**config.mk**
```make
export PLATFORM = asap7
export DESIGN_NAME = fir_seq_ctrl
export DESIGN_NICKNAME = d
export VERILOG_FILES = /design/src/rtl/fir_seq_ctrl.sv
export SDC_FILE = /design/constraint.sdc
export NUM_CORES = 1
export LEC_CHECK = 0
export ABC_AREA = 1
export BUFFER_PORTS_ARGS = -buffer_cell BUFx4_ASAP7_75t_R
export CAP_MARGIN = 20
export CORE_MARGIN = 0.75
export CORE_UTILIZATION = 52
export CORNER = BC
export DETAILED_ROUTE_END_ITERATION = 10
export GPL_TIMING_DRIVEN = 0
export PLACE_DENSITY = 0.81
export SETUP_SLACK_MARGIN = 20.0
export SLEW_MARGIN = 20
export SYNTH_ARGS = -nofsm -noshare
export SYNTH_HDL_FRONTEND = slang
export SYNTH_SLANG_ARGS = --single-unit
```
**constraint.sdc**
```tcl
# times in ps, capacitances in fF
create_clock -name clk -period 190 [get_ports clk]
set_clock_uncertainty 20 [all_clocks]
set_input_delay 19 -clock clk [delete_from_list [all_inputs] [get_ports clk]]
set_output_delay 19 -clock clk [all_outputs]
set_load 3 [all_outputs]
```
**src/rtl/fir_seq_ctrl.sv**
```systemverilog
// Sequencer in front of the 8-tap FIR: routes the shared word bus into a coefficient
// shadow or the sample stream, commits coefficients atomically and zero-flushes after bursts.
module fir_seq_ctrl #(
    parameter int NBR_OF_TAPS = 8,
    parameter int TAP_SIZE    = 2,
    parameter int DATA_W      = 6,
    parameter logic [NBR_OF_TAPS*TAP_SIZE-1:0] COEF_RESET = 16'h4444
) (
    input  logic                              clk,
    input  logic                              reset,
    input  logic [DATA_W-1:0]                 in_data,
    input  logic                              in_valid,
    output logic                              in_ready,
    input  logic                              cfg_req,
    output logic [NBR_OF_TAPS*TAP_SIZE-1:0]   coeffs,
    output logic                              coeff_upd,
    output logic                              load_err,
    output logic [DATA_W-1:0]                 fir_x_n,
    output logic                              fir_tvalid,
    output logic                              busy,
    output logic [7:0]                        sample_cnt
);

    // state  | meaning
    // IDLE   | bus not accepted, waiting for cfg_req or a sample
    // LOAD   | collecting coefficient words into the shadow
    // STREAM | forwarding samples to the FIR
    // DRAIN  | pushing NBR_OF_TAPS zeros through the delay line

    localparam int CW  = NBR_OF_TAPS * TAP_SIZE;
    localparam int NW  = (CW + DATA_W - 1) / DATA_W;
    localparam int SW  = NW * DATA_W;
    localparam int WCW = (NW > 1) ? $clog2(NW) : 1;
    localparam int DCW = (NBR_OF_TAPS > 1) ? $clog2(NBR_OF_TAPS) : 1;

    typedef enum logic [1:0] {IDLE, LOAD, STREAM, DRAIN} state_t;

    state_t             state_q;
    logic [SW-1:0]      shadow_q, shadow_d;
    logic [WCW-1:0]     word_cnt_q;
    logic [DCW-1:0]     drain_cnt_q;
    logic [CW-1:0]      coeffs_q;
    logic               coeff_upd_q, load_err_q, fir_tvalid_q;
    logic [DATA_W-1:0]  fir_x_n_q;
    logic [7:0]         sample_cnt_q, sample_cnt_inc;
    logic               accept, last_word;

    always_comb begin
        case (state_q)
            LOAD:          in_ready = 1'b1;
            STREAM, DRAIN: in_ready = !cfg_req;
            default:       in_ready = 1'b0;
        endcase
    end

    assign accept         = in_valid && in_ready;
    assign last_word      = (word_cnt_q == WCW'(NW - 1));
    assign sample_cnt_inc = (sample_cnt_q == 8'hFF) ? 8'hFF : sample_cnt_q + 8'd1;

    // word k lands MSB-first; trailing bits of the last word fall off the coeff slice
    always_comb begin
        shadow_d = shadow_q;
        for (int k = 0; k < NW; k++) begin
            if (word_cnt_q == WCW'(k))
                shadow_d[SW-1-k*DATA_W -: DATA_W] = in_data;
        end
    end

    always_ff @(posedge clk) begin
        if (!reset) begin
            state_q      <= IDLE;
            shadow_q     <= '0;
            word_cnt_q   <= '0;
            drain_cnt_q  <= '0;
            coeffs_q     <= COEF_RESET;
            coeff_upd_q  <= 1'b0;
            load_err_q   <= 1'b0;
            fir_tvalid_q <= 1'b0;
            fir_x_n_q    <= '0;
            sample_cnt_q <= '0;
        end else begin
            coeff_upd_q <= 1'b0;
            load_err_q  <= 1'b0;
            case (state_q)
                IDLE: begin
                    fir_tvalid_q <= 1'b0;
                    fir_x_n_q    <= '0;
                    if (cfg_req) begin
                        word_cnt_q <= '0;
                        state_q    <= LOAD;
                    end else if (in_valid) begin
                        sample_cnt_q <= '0;
                        state_q      <= STREAM;
                    end
                end
                LOAD: begin
                    fir_tvalid_q <= 1'b0;
                    fir_x_n_q    <= '0;
                    if (!cfg_req) begin
                        load_err_q <= 1'b1;
                        word_cnt_q <= '0;
                        state_q    <= IDLE;
                    end else if (in_valid) begin
                        shadow_q <= shadow_d;
                        if (last_word) begin
                            coeffs_q    <= shadow_d[SW-1 -: CW];
                            coeff_upd_q <= 1'b1;
                            word_cnt_q  <= '0;
                            state_q     <= IDLE;
                        end else begin
                            word_cnt_q <= word_cnt_q + WCW'(1);
                        end
                    end
                end
                STREAM: begin
                    fir_tvalid_q <= 1'b1;
                    if (accept) begin
                        fir_x_n_q    <= in_data;
                        sample_cnt_q <= sample_cnt_inc;
                    end else begin
                        // first flush zero is registered here so it lines up with DRAIN cycle 1
                        fir_x_n_q   <= '0;
                        drain_cnt_q <= DCW'(NBR_OF_TAPS - 1);
                        state_q     <= DRAIN;
                    end
                end
                DRAIN: begin
                    if (accept) begin
                        fir_tvalid_q <= 1'b1;
                        fir_x_n_q    <= in_data;
                        sample_cnt_q <= sample_cnt_inc;
                        drain_cnt_q  <= '0;
                        state_q      <= STREAM;
                    end else if (drain_cnt_q == '0) begin
                        fir_tvalid_q <= 1'b0;
                        fir_x_n_q    <= '0;
                        word_cnt_q   <= '0;
                        state_q      <= cfg_req ? LOAD : IDLE;
                    end else begin
                        fir_tvalid_q <= 1'b1;
                        fir_x_n_q    <= '0;
                        drain_cnt_q  <= drain_cnt_q - DCW'(1);
                    end
                end
                default: state_q <= IDLE;
            endcase
        end
    end

    assign coeffs     = coeffs_q;
    assign coeff_upd  = coeff_upd_q;
    assign load_err   = load_err_q;
    assign fir_x_n    = fir_x_n_q;
    assign fir_tvalid = fir_tvalid_q;
    assign busy       = (state_q != IDLE);
    assign sample_cnt = sample_cnt_q;

endmodule

```
# ---- Word-level counts from Yosys, hierarchy flattened
# Index checks and enable logic that the tools add are counted.
dict set report totals {
  ff_bits 58
  input_bits 10
  out_inout_bits 35
  word_cells 88
}
dict set report classes {
  add_sub_neg 3
  n_eq_ne 18
  muxes 37
  reduce_logical 19
}
# operator n
set ops {}
lappend ops {{$mux W8} 4}
lappend ops {{$mux W2} 14}
lappend ops {{$mux W6} 4}
lappend ops {{$pmux W8 S2} 1}
lappend ops {{$ne A3 B3 Y1 const B} 5}
lappend ops {{$ne A2 B2 Y1 const B} 6}
lappend ops {{$pmux W6 S2} 1}
lappend ops {{$reduce_and A4 Y1} 3}
lappend ops {{$reduce_and A5 Y1} 2}
lappend ops {{$mux W3} 3}
lappend ops {{$add A8 B1 Y8 const B} 1}
lappend ops {{$eq A8 B8 Y1 const B} 1}
lappend ops {{$pmux W2 S4} 1}
lappend ops {{$eq A2 B2 Y1 const B} 3}
lappend ops {{$pmux W2 S3} 1}
lappend ops {{$pmux W3 S2} 1}
lappend ops {{$reduce_and A3 Y1} 2}
lappend ops {{$reduce_bool A2 Y1} 3}
lappend ops {{$mux W1} 5}
lappend ops {{$eq A2 B1 Y1 const B} 2}
lappend ops {{$logic_not A2 Y1} 2}
lappend ops {{$reduce_or A2 Y1} 2}
lappend ops {{$logic_not A3 Y1} 1}
lappend ops {{$pmux W1 S3} 1}
lappend ops {{8 further kinds} 8}

# ---- Longest topological paths before layout
# Gate-level depths: netlist of run 1.
dict set report depth {
  depth_word 6
  mapped_depth 8
  ltp_nobuf 7
}

# ---- Worst setup path after synthesis of run 1
# Ideal clock, no wire load.
dict set report synth_timing {
  path_kind {flip-flop to flip-flop}
  start {register state_q[0]}
  end {register shadow_q[13]}
  setup_ps 15.2
  arrival_ps 162.3
  required_ps 154.8
  setup_slack_ps -7.5
  stages_incl_launch_ff 8
  n_path_buf 1
  synth_period_minus_slack_ps 197.5
  path_cell_list {DFFHQNx1 > INVx6 > NAND3x2 > NOR2x2 > INVx6 > BUFx12f > OAI21x1 > AOI21x1}
}
dict set report synth_between {
  elab_chain_len 2
}
# item line
set synth_rtl {}
lappend synth_rtl {{from (decl)} 38} ;# state_t state_q;
lappend synth_rtl {{from (signal assigned)} 138} ;# state_q <= cfg_req ? LOAD : IDLE;
lappend synth_rtl {{$eq A2 B1 Y1} 84} ;# case (state_q)
lappend synth_rtl {{$reduce_and A3 Y1 (no line)} -}
lappend synth_rtl {{to (signal assigned)} 104} ;# shadow_q <= shadow_d;
lappend synth_rtl {{to (decl)} 39} ;# logic [SW-1:0] shadow_q, shadow_d;
# Every way passes these cells.
# A chain may end at the register's enable or synchronous reset.

# ---- Worst setup path in the final report of run 1
dict set report layout_timing {
  start {register state_q[1]}
  end {register state_q[0]}
}
dict set report layout_between {
  elab_chain_len 6
  elab_cells_between_ends 15
  cone_classes {eq/ne: 8; mux: 3; reduce/logical: 4}
}
# item line
set layout_rtl {}
lappend layout_rtl {{$eq A2 B2 Y1} {49, 84}}
lappend layout_rtl {{$reduce_or A2 Y1 (no line)} -}
lappend layout_rtl {{$pmux W1 S2} 49} ;# case (state_q)
lappend layout_rtl {{$logic_and A1 B1 Y1} 56} ;# assign accept = in_valid && in_ready;
lappend layout_rtl {{$ne A3 B3 Y1 (no line), or another cell as far along} -}
lappend layout_rtl {{$reduce_and A5 Y1 (no line) / $pmux W2 S4 (equally long branches)} -}
# Several ways; a longest one is shown, not always the timed one.

==> results of run 1 <==
-- worst max path at each step --
stage / cells after the start / slack [ps] / end / start
floorplan: 7 / -0.3 / shadow_q[13] / state_q[0]
finish: 9 / 0.7 / state_q[0] / state_q[1]
CTS: 5 / 4 / in_ready / state_q[1]
global placement: 7 / -10 / shadow_q[13] / state_q[0]
detailed placement: 7 / -12 / shadow_q[14] / state_q[0]
global route: 9 / -6 / state_q[0] / state_q[1]
-- layer usage --
| metal | part of all wire | wire length [um] | up-vias | GRT usage |
|---|---|---|---|---|
| M7 | 0 | 0 | - | 0 |
| M6 | 0 | 0 | 0 | 0 |
| M5 | 0.026 | 21 | 0 | 0.0258 |
| M4 | 0.080 | 66 | 33 | 0.0222 |
| M3 | 0.52 | 426 | 151 | 0.204 |
| M2 | 0.37 | 305 | 1620 | 0.203 |
| M1 | - | - | 1272 | - |
-- worst max-delay path: cells and delay by family (launching register included) --
| family | cells | cell delay (ps) |
|---|---|---|
| AO/OA/AOI/OAI | 2 | 27 |
| buffers and inverters | 3 | 48 |
| flip-flops | 1 | 43 |
| AND/OR/NAND/NOR | 4 | 42 |
-- Yosys cell counts, types with 2 or more instances --
master / n
INVx1_ASAP7_75t_R: 54
BUFx3_ASAP7_75t_R: 2
NOR3x1_ASAP7_75t_R: 2
OAI22x1_ASAP7_75t_R: 6
AND2x2_ASAP7_75t_R: 17
AO21x1_ASAP7_75t_R: 16
NAND2x1_ASAP7_75t_R: 33
AOI211x1_ASAP7_75t_R: 6
NOR2x2_ASAP7_75t_R: 5
NOR2x1_ASAP7_75t_R: 29
OA21x2_ASAP7_75t_R: 11
INVx6_ASAP7_75t_R: 2
XOR2x2_ASAP7_75t_R: 4
BUFx6f_ASAP7_75t_R: 4
BUFx4f_ASAP7_75t_R: 2
BUFx2_ASAP7_75t_R: 3
NAND2x2_ASAP7_75t_R: 2
BUFx12f_ASAP7_75t_R: 3
DFFHQNx1_ASAP7_75t_R: 52
NAND3x1_ASAP7_75t_R: 4
OAI21x1_ASAP7_75t_R: 34
AOI21x1_ASAP7_75t_R: 25
AND3x1_ASAP7_75t_R: 2
-- power by group through the flow --
stage	Clock [mW]	Combinational (mW)	Sequential, mW
3_3_place_gp	0	0.224	0.473
5_1_grt	0.310	0.337	0.458
2_1_floorplan	0	0.192	0.472
3_5_place_dp	0	0.225	0.474
4_1_cts	0.298	0.314	0.456
6_report	0.298	0.326	0.457
-- through the flow --
step	hold slack, ps	instances	setup TNS [ps]	utilization
2_1_floorplan	1.15	323	-0.840	-
3_3_place_gp	14.9	428	-91.8	0.621
3_5_place_dp	15.2	428	-103	0.621
4_1_cts	1.66	509	0	0.741
5_1_grt	0.666	517	-21.8	0.755
6_report	1.98	517	0	0.755
-- cell families (layout without fill, tap and decap cells) --
kind of cell | Yosys count | in the layout
compound gates | 99 | 99
xor+xnor | 4 | 4
buf+inv | 73 | 203
flops | 52 | 52
simple gates | 95 | 95
-- registers in the layout, summed over array words and instances, names as in the netlist --
signal       count
fir_tvalid       1
drain_cnt_q      3
coeff_upd        1
word_cnt_q       2
state_q          2
shadow_q        12
coeffs          16
fir_x_n          6
sample_cnt       8
load_err         1
-- layout make-up --
class                   count  area, um^2  share of cell area
plain buffers              14        2.08              0.0358
clock buffers               7        1.04              0.0178
clock inverters             1       0.321             0.00552
inverters                  59        3.09              0.0531
multi-input cells         198        22.5               0.388
flip-flops and latches     52        15.2               0.262
well taps                  64        1.87              0.0321
repair buffers            122        12.0               0.206
-- repair_timing --
| action | 4_1_cts | 5_1_grt |
|---|---|---|
| hold endpoints to repair | 44 | 0 |
| pin swaps | 31 | 3 |
| setup buffers | 44 | 8 |
| setup endpoints to repair | 58 | 59 |
| gates resized for setup | 43 | 16 |
| gates cloned | 3 | 0 |
| hold buffers | 26 | 0 |
==> results.sh, run 1 <==
export IMPL_status="completed"
export IMPL_place_hpwl_um=513
export IMPL_cp_cell_sequence="BUFx6f -> BUFx6f -> NOR2x2 -> OAI21x1 -> INVx1 -> NAND2x1 -> NAND2x1 -> OAI21x1 -> NOR2x1"
export IMPL_floorplan_die_height_um=10.4
export IMPL_detailedPlace_worstSlack_ps=-12.2
export IMPL_post_synth_inst_count=323
export IMPL_drv_slew=0
export IMPL_drt_iter0_markers=42
export IMPL_clock_power_share=0.276
export IMPL_synth_xor_area_frac=0.0155
export IMPL_swShare=0.307
export IMPL_critical_path_required_ps=207
export IMPL_post_dp_cell_area_um2=47.8
export IMPL_timing_final_hold_violations=0
export IMPL_ff2ff_setup_slack_ps=0.7
export IMPL_min_period_over_period=0.996
export IMPL_reg2reg_from="state_q[1]"
export IMPL_place_gp_congestion=0.551
export IMPL_crit_reg2reg_capture="state_q[0]"
export IMPL_p_int_uw=748
export IMPL_yosys_area_top_type_share=0.366
export IMPL_power_leakage_nw=43.8
export IMPL_grt_first_pass_wirelength_um=1330
export IMPL_vias_per_cell=5.95
export IMPL_antenna_cells=0
export IMPL_switching_power_uw=332
export IMPL_core_um2=77.0
export IMPL_tritoncts="done"
export IMPL_maxSlewHeadroom=0.842
export IMPL_cts_htree_levels=2
export IMPL_numCtsBuffers=5
export IMPL_timing_final_crit_period_ps=189
export IMPL_gr_usage_total=0.0944
export IMPL_synth_comb_area_leader="compound AO/OA/AOI/OAI gates"
export IMPL_remaining_drc_errors=0
export IMPL_numClockSinks=52
export IMPL_synthAdderAreaFrac=0
export IMPL_rsz0062_at_grt="true"
export IMPL_timing_max_cap_violations=0
export IMPL_synth_area_top_cells="DFFHQNx1_ASAP7_75t_R (37%), OAI21x1_ASAP7_75t_R (9.6%), AOI21x1_ASAP7_75t_R (7.0%), NAND2x1_ASAP7_75t_R (7.0%), NOR2x1_ASAP7_75t_R (6.1%)"
export IMPL_syn_area_per_cell_um2=0.128
export IMPL_crit_fanout=6
export IMPL_root_buffer="BUFx2_ASAP7_75t_R"
export IMPL_setup_worst_path_end_class="flop"
export IMPL_critical_path_slowest_cell="DFFHQNx1_ASAP7_75t_R"
export IMPL_routed_via_count=3076
export IMPL_power_share_sequential=0.423
export IMPL_grt_max_degree=18
export IMPL_hold_path_startpoint="reset"
export IMPL_pwr_density_nw_per_um2=18600
export IMPL_initial_standard_cell_utilization_of_the_core=0.539
export IMPL_netlist_cell_type_count=28
export IMPL_nNetsFinal=462
export IMPL_synth_nets=333
export IMPL_ff2ff_path_depth=9
export IMPL_share_comb_of_total_power=0.301
export IMPL_whs_path_depth=5
export IMPL_cts_reportedPaths_clkPinSlew_ps=38
export IMPL_yosys_area_share_simple=0.226
export IMPL_area_growth_syn_to_layout_pct=40.2
export IMPL_synth_seq_area_share=0.366
export IMPL_die_width_um=10.4
export IMPL_port_buffers=41
export IMPL_crit_path_start_kind="flop"
export IMPL_final_instance_area_um2=58.2
export IMPL_synthesis_yosys_warnings=1
export IMPL_design_die_area_um2=109
export IMPL_layout_filler_cells=346
export IMPL_synth_ff_type="DFFHQNx1_ASAP7_75t_R"
export IMPL_layout_common_cells="DFFHQNx1_ASAP7_75t_R (47), INVx1_ASAP7_75t_R (43), BUFx3_ASAP7_75t_R (39)"
export IMPL_drt_first_pass_iters=4
export IMPL_yosys_register_bits=52
export IMPL_synth_compound_area_share=0.277
export IMPL_most_common_library_cell_in_the_layout_ignoring_fill_and_taps="DFFHQNx1_ASAP7_75t_R"
export IMPL_insertion_delay_ps=44
export IMPL_worstSetupPathType="flop to flop"
export IMPL_max_freq_ghz=5.28
export IMPL_worst_pin_slew_ps=50.6
export IMPL_final_layout_size_suffix_gt1_frac=0.479
export IMPL_grt_pass1_vias=2911
export IMPL_synth_largest_area_cell="DFFHQNx1_ASAP7_75t_R"
export IMPL_max_vdd_ir_drop_mv=5.19
export IMPL_hp_class="input port to flop"
export IMPL_ioPinCount=45
export IMPL_slowest_delay_ps=43
export IMPL_worst_hold_path_endpoint="coeffs[14]"
export IMPL_globalRoute_totalOverflow=0
export IMPL_setup_violations=0
export IMPL_mappedNetlistArea_um2=41.5
export IMPL_worstPathArrival_ps=207
export IMPL_ctsLongestPathBuffers=2
export IMPL_async_reset_ff_frac=0
export IMPL_antenna_left=0
export IMPL_rows=32
export IMPL_postLayoutSetupSlackWorst_ps=0.746
export IMPL_wl_per_cell_um=1.59
export IMPL_power_mw=1.08
export IMPL_route_final_wire_length_um=820
(Power assumes the default switching activity.)
==> run 2, diff against run 1 <==
--- a/config.mk
+++ b/config.mk
@@ -9,11 +9,11 @@
 export BUFFER_PORTS_ARGS = -buffer_cell BUFx4_ASAP7_75t_R
 export CAP_MARGIN = 20
 export CORE_MARGIN = 0.75
-export CORE_UTILIZATION = 52
+export CORE_UTILIZATION = 45
 export CORNER = BC
 export DETAILED_ROUTE_END_ITERATION = 10
 export GPL_TIMING_DRIVEN = 0
-export PLACE_DENSITY = 0.81
+export PLACE_DENSITY = 0.72
 export SETUP_SLACK_MARGIN = 20.0
 export SLEW_MARGIN = 20
 export SYNTH_ARGS = -nofsm -noshare
==> run 2 against run 1 <==
  * The flow now finishes with violations (setup timing)
  * Sequential cell count is the same
  * Cell count grew 0.58%
  * Core utilization shrank 12 points
  * Critical path depth is the same
  * Die area grew 13%
  * Global-route usage shrank 1.3 points
  * Clock power shrank 34%
  * Clock-buffer cell count shrank 1
  * Total power shrank 9.9%
  * Via count shrank 1.5%
  * Critical endpoint unchanged
  * Largest cell class unchanged
==> results.sh, run 2 (synthesis results as in run 1) <==
export IMPL_violations="setup timing"
export IMPL_drv_slew=0
export IMPL_grt_first_pass_wirelength_um=1300
export IMPL_vias_per_cell=5.83
export IMPL_multi_input_comb_area_um2=22.6
export IMPL_rows=35
export IMPL_pwr_density_nw_per_um2=17000
export IMPL_worstPathArrival_ps=211
export IMPL_insertion_delay_ps=44
export IMPL_grt_max_degree=17
export IMPL_cts_reportedPaths_clkPinSlew_ps=37
export IMPL_most_common_library_cell_in_the_layout_ignoring_fill_and_taps="DFFHQNx1_ASAP7_75t_R"
export IMPL_antenna_left=0
export IMPL_max_freq_ghz=5.19
export IMPL_remaining_drc_errors=0
export IMPL_placed_cells_incl_taps=434
export IMPL_gr_usage_total=0.0811
export IMPL_setup_violations=2
export IMPL_post_dp_cell_area_um2=48.0
export IMPL_numCtsBuffers=5
export IMPL_seqCellArea_um2=15.2
export IMPL_tritoncts="done"
export IMPL_power_leakage_nw=42.6
export IMPL_drt_iter0_markers=53
export IMPL_area_growth_syn_to_layout_pct=37.9
export IMPL_final_cell_count_no_fill=520
export IMPL_routed_via_count=3030
export IMPL_rsz0062_at_grt="true"
export IMPL_layout_common_cells="DFFHQNx1_ASAP7_75t_R (47), INVx1_ASAP7_75t_R (44), BUFx3_ASAP7_75t_R (39)"
export IMPL_max_vdd_ir_drop_mv=5.36
export IMPL_core_um2=90.3
export IMPL_drt_first_pass_iters=2
export IMPL_antenna_cells=0
export IMPL_layout_filler_cells=458
export IMPL_grt_pass1_vias=2995
export IMPL_floorplan_die_height_um=11.1
export IMPL_setup_worst_path_end_class="flop"
export IMPL_die_width_um=11.1
export IMPL_largest_reg_flops=16
export IMPL_postLayoutSetupSlackWorst_ps=-2.85
export IMPL_final_layout_size_suffix_gt1_frac=0.478
export IMPL_numClockSinks=52
export IMPL_initial_standard_cell_utilization_of_the_core=0.459
export IMPL_design_die_area_um2=123
export IMPL_timing_final_crit_period_ps=193
export IMPL_globalRoute_totalOverflow=0
export IMPL_ctsLongestPathBuffers=2
export IMPL_root_buffer="BUFx2_ASAP7_75t_R"
export IMPL_nNetsFinal=459
export IMPL_place_gp_congestion=0.519
export IMPL_cts_htree_levels=2
export IMPL_crit_fanout=6
export IMPL_timing_final_hold_violations=0
export IMPL_critical_path_required_ps=208
export IMPL_wl_per_cell_um=1.55
export IMPL_ioPinCount=45
export IMPL_route_final_wire_length_um=805
export IMPL_place_hpwl_um=530
export IMPL_worstSetupPathType="flop to flop"
export IMPL_worst_pin_slew_ps=52.8
export IMPL_hp_class="input port to flop"
export IMPL_crit_path_start_kind="flop"
export IMPL_timing_max_cap_violations=0
export IMPL_final_instance_area_um2=57.2
export IMPL_min_period_over_period=1.02
export IMPL_status="complete, but fails checks"
export IMPL_maxSlewHeadroom=0.835
export IMPL_port_buffers=41
[run 2: changes by cell type in the layout (fill, tap and decap cells not counted), sizes merged]
cell / delta
INV: +2
BUF: -4
CKINVDC: -1
[run 2: path summary, 6_finish.rpt]
kind                            startpoint         end  slack [ps]  depth (start not counted)
worst max register to register  state_q[1]  state_q[0]          -3                          9
worst min register to register  coeffs[10]  coeffs[10]          17                          1
worst min-delay path              in_valid  state_q[1]           4                          6
worst max-delay path            state_q[1]  state_q[0]          -3                          9
[run 2: per-stage QoR]
step | util | TNS, ps | power (mW) | worst slack (ps) | hold WS [ps]
after floorplan | - | -0.840 | 0.664 | -0.283 | 1.15
after global placement | 0.531 | -112 | 0.698 | -11.7 | 15.0
after detailed placement | 0.531 | -115 | 0.700 | -12.2 | 15.4
after CTS | 0.613 | -2.35 | 0.957 | -1.65 | 2.28
after global routing | 0.633 | -23.8 | 1.00 | -7.68 | 3.60
final | 0.633 | -4.15 | 0.973 | -2.85 | 3.90
[run 2: timing repair]
| action | CTS | global route |
|---|---|---|
| hold endpoints to repair | 46 | 0 |
| endpoints found under the setup margin | 57 | 53 |
| gates resized for setup | 42 | 13 |
| pin swaps | 18 | 12 |
| cloned | 2 | 1 |
| hold buffers | 26 | 0 |
| setup buffers | 33 | 16 |
[run 2: worst max-delay path: stages, from the launching register on]
cell,delay (ps)
DFFHQNx1_ASAP7_75t_R,43
BUFx6f_ASAP7_75t_R,19
BUFx4f_ASAP7_75t_R,17
NOR2x2_ASAP7_75t_R,12
OAI21x1_ASAP7_75t_R,18
INVx1_ASAP7_75t_R,13
NAND2x1_ASAP7_75t_R,11
NAND2x1_ASAP7_75t_R,11
OAI21x1_ASAP7_75t_R,9
NOR2x1_ASAP7_75t_R,9
[run 2: cell type report]
class / instances / share of cell area
multi-input combinational: 198 / 0.395
sequential: 52 / 0.266
timing repair buffer: 119 / 0.202
inverter: 59 / 0.0533
buffer: 14 / 0.0364
tap: 70 / 0.0357
clock buffer: 6 / 0.00765
clock inverter: 2 / 0.00331
[run 2: routing by layer]
metal,up-vias,part of all wire,routed length (um),track usage
M1,1266,-,-,-
M2,1608,0.38,309,0.183
M3,126,0.51,412,0.169
M4,30,0.075,60,0.0207
M5,0,0.027,22,0.0205
M6,0,0,0,0
M7,-,0,0,0
[run 2: power breakdown]
part           leakage, nW  internal, mW  switching, mW
registers             8.61         0.441         0.0155
clock network        0.408        0.0518          0.145
logic                 33.6         0.155          0.165
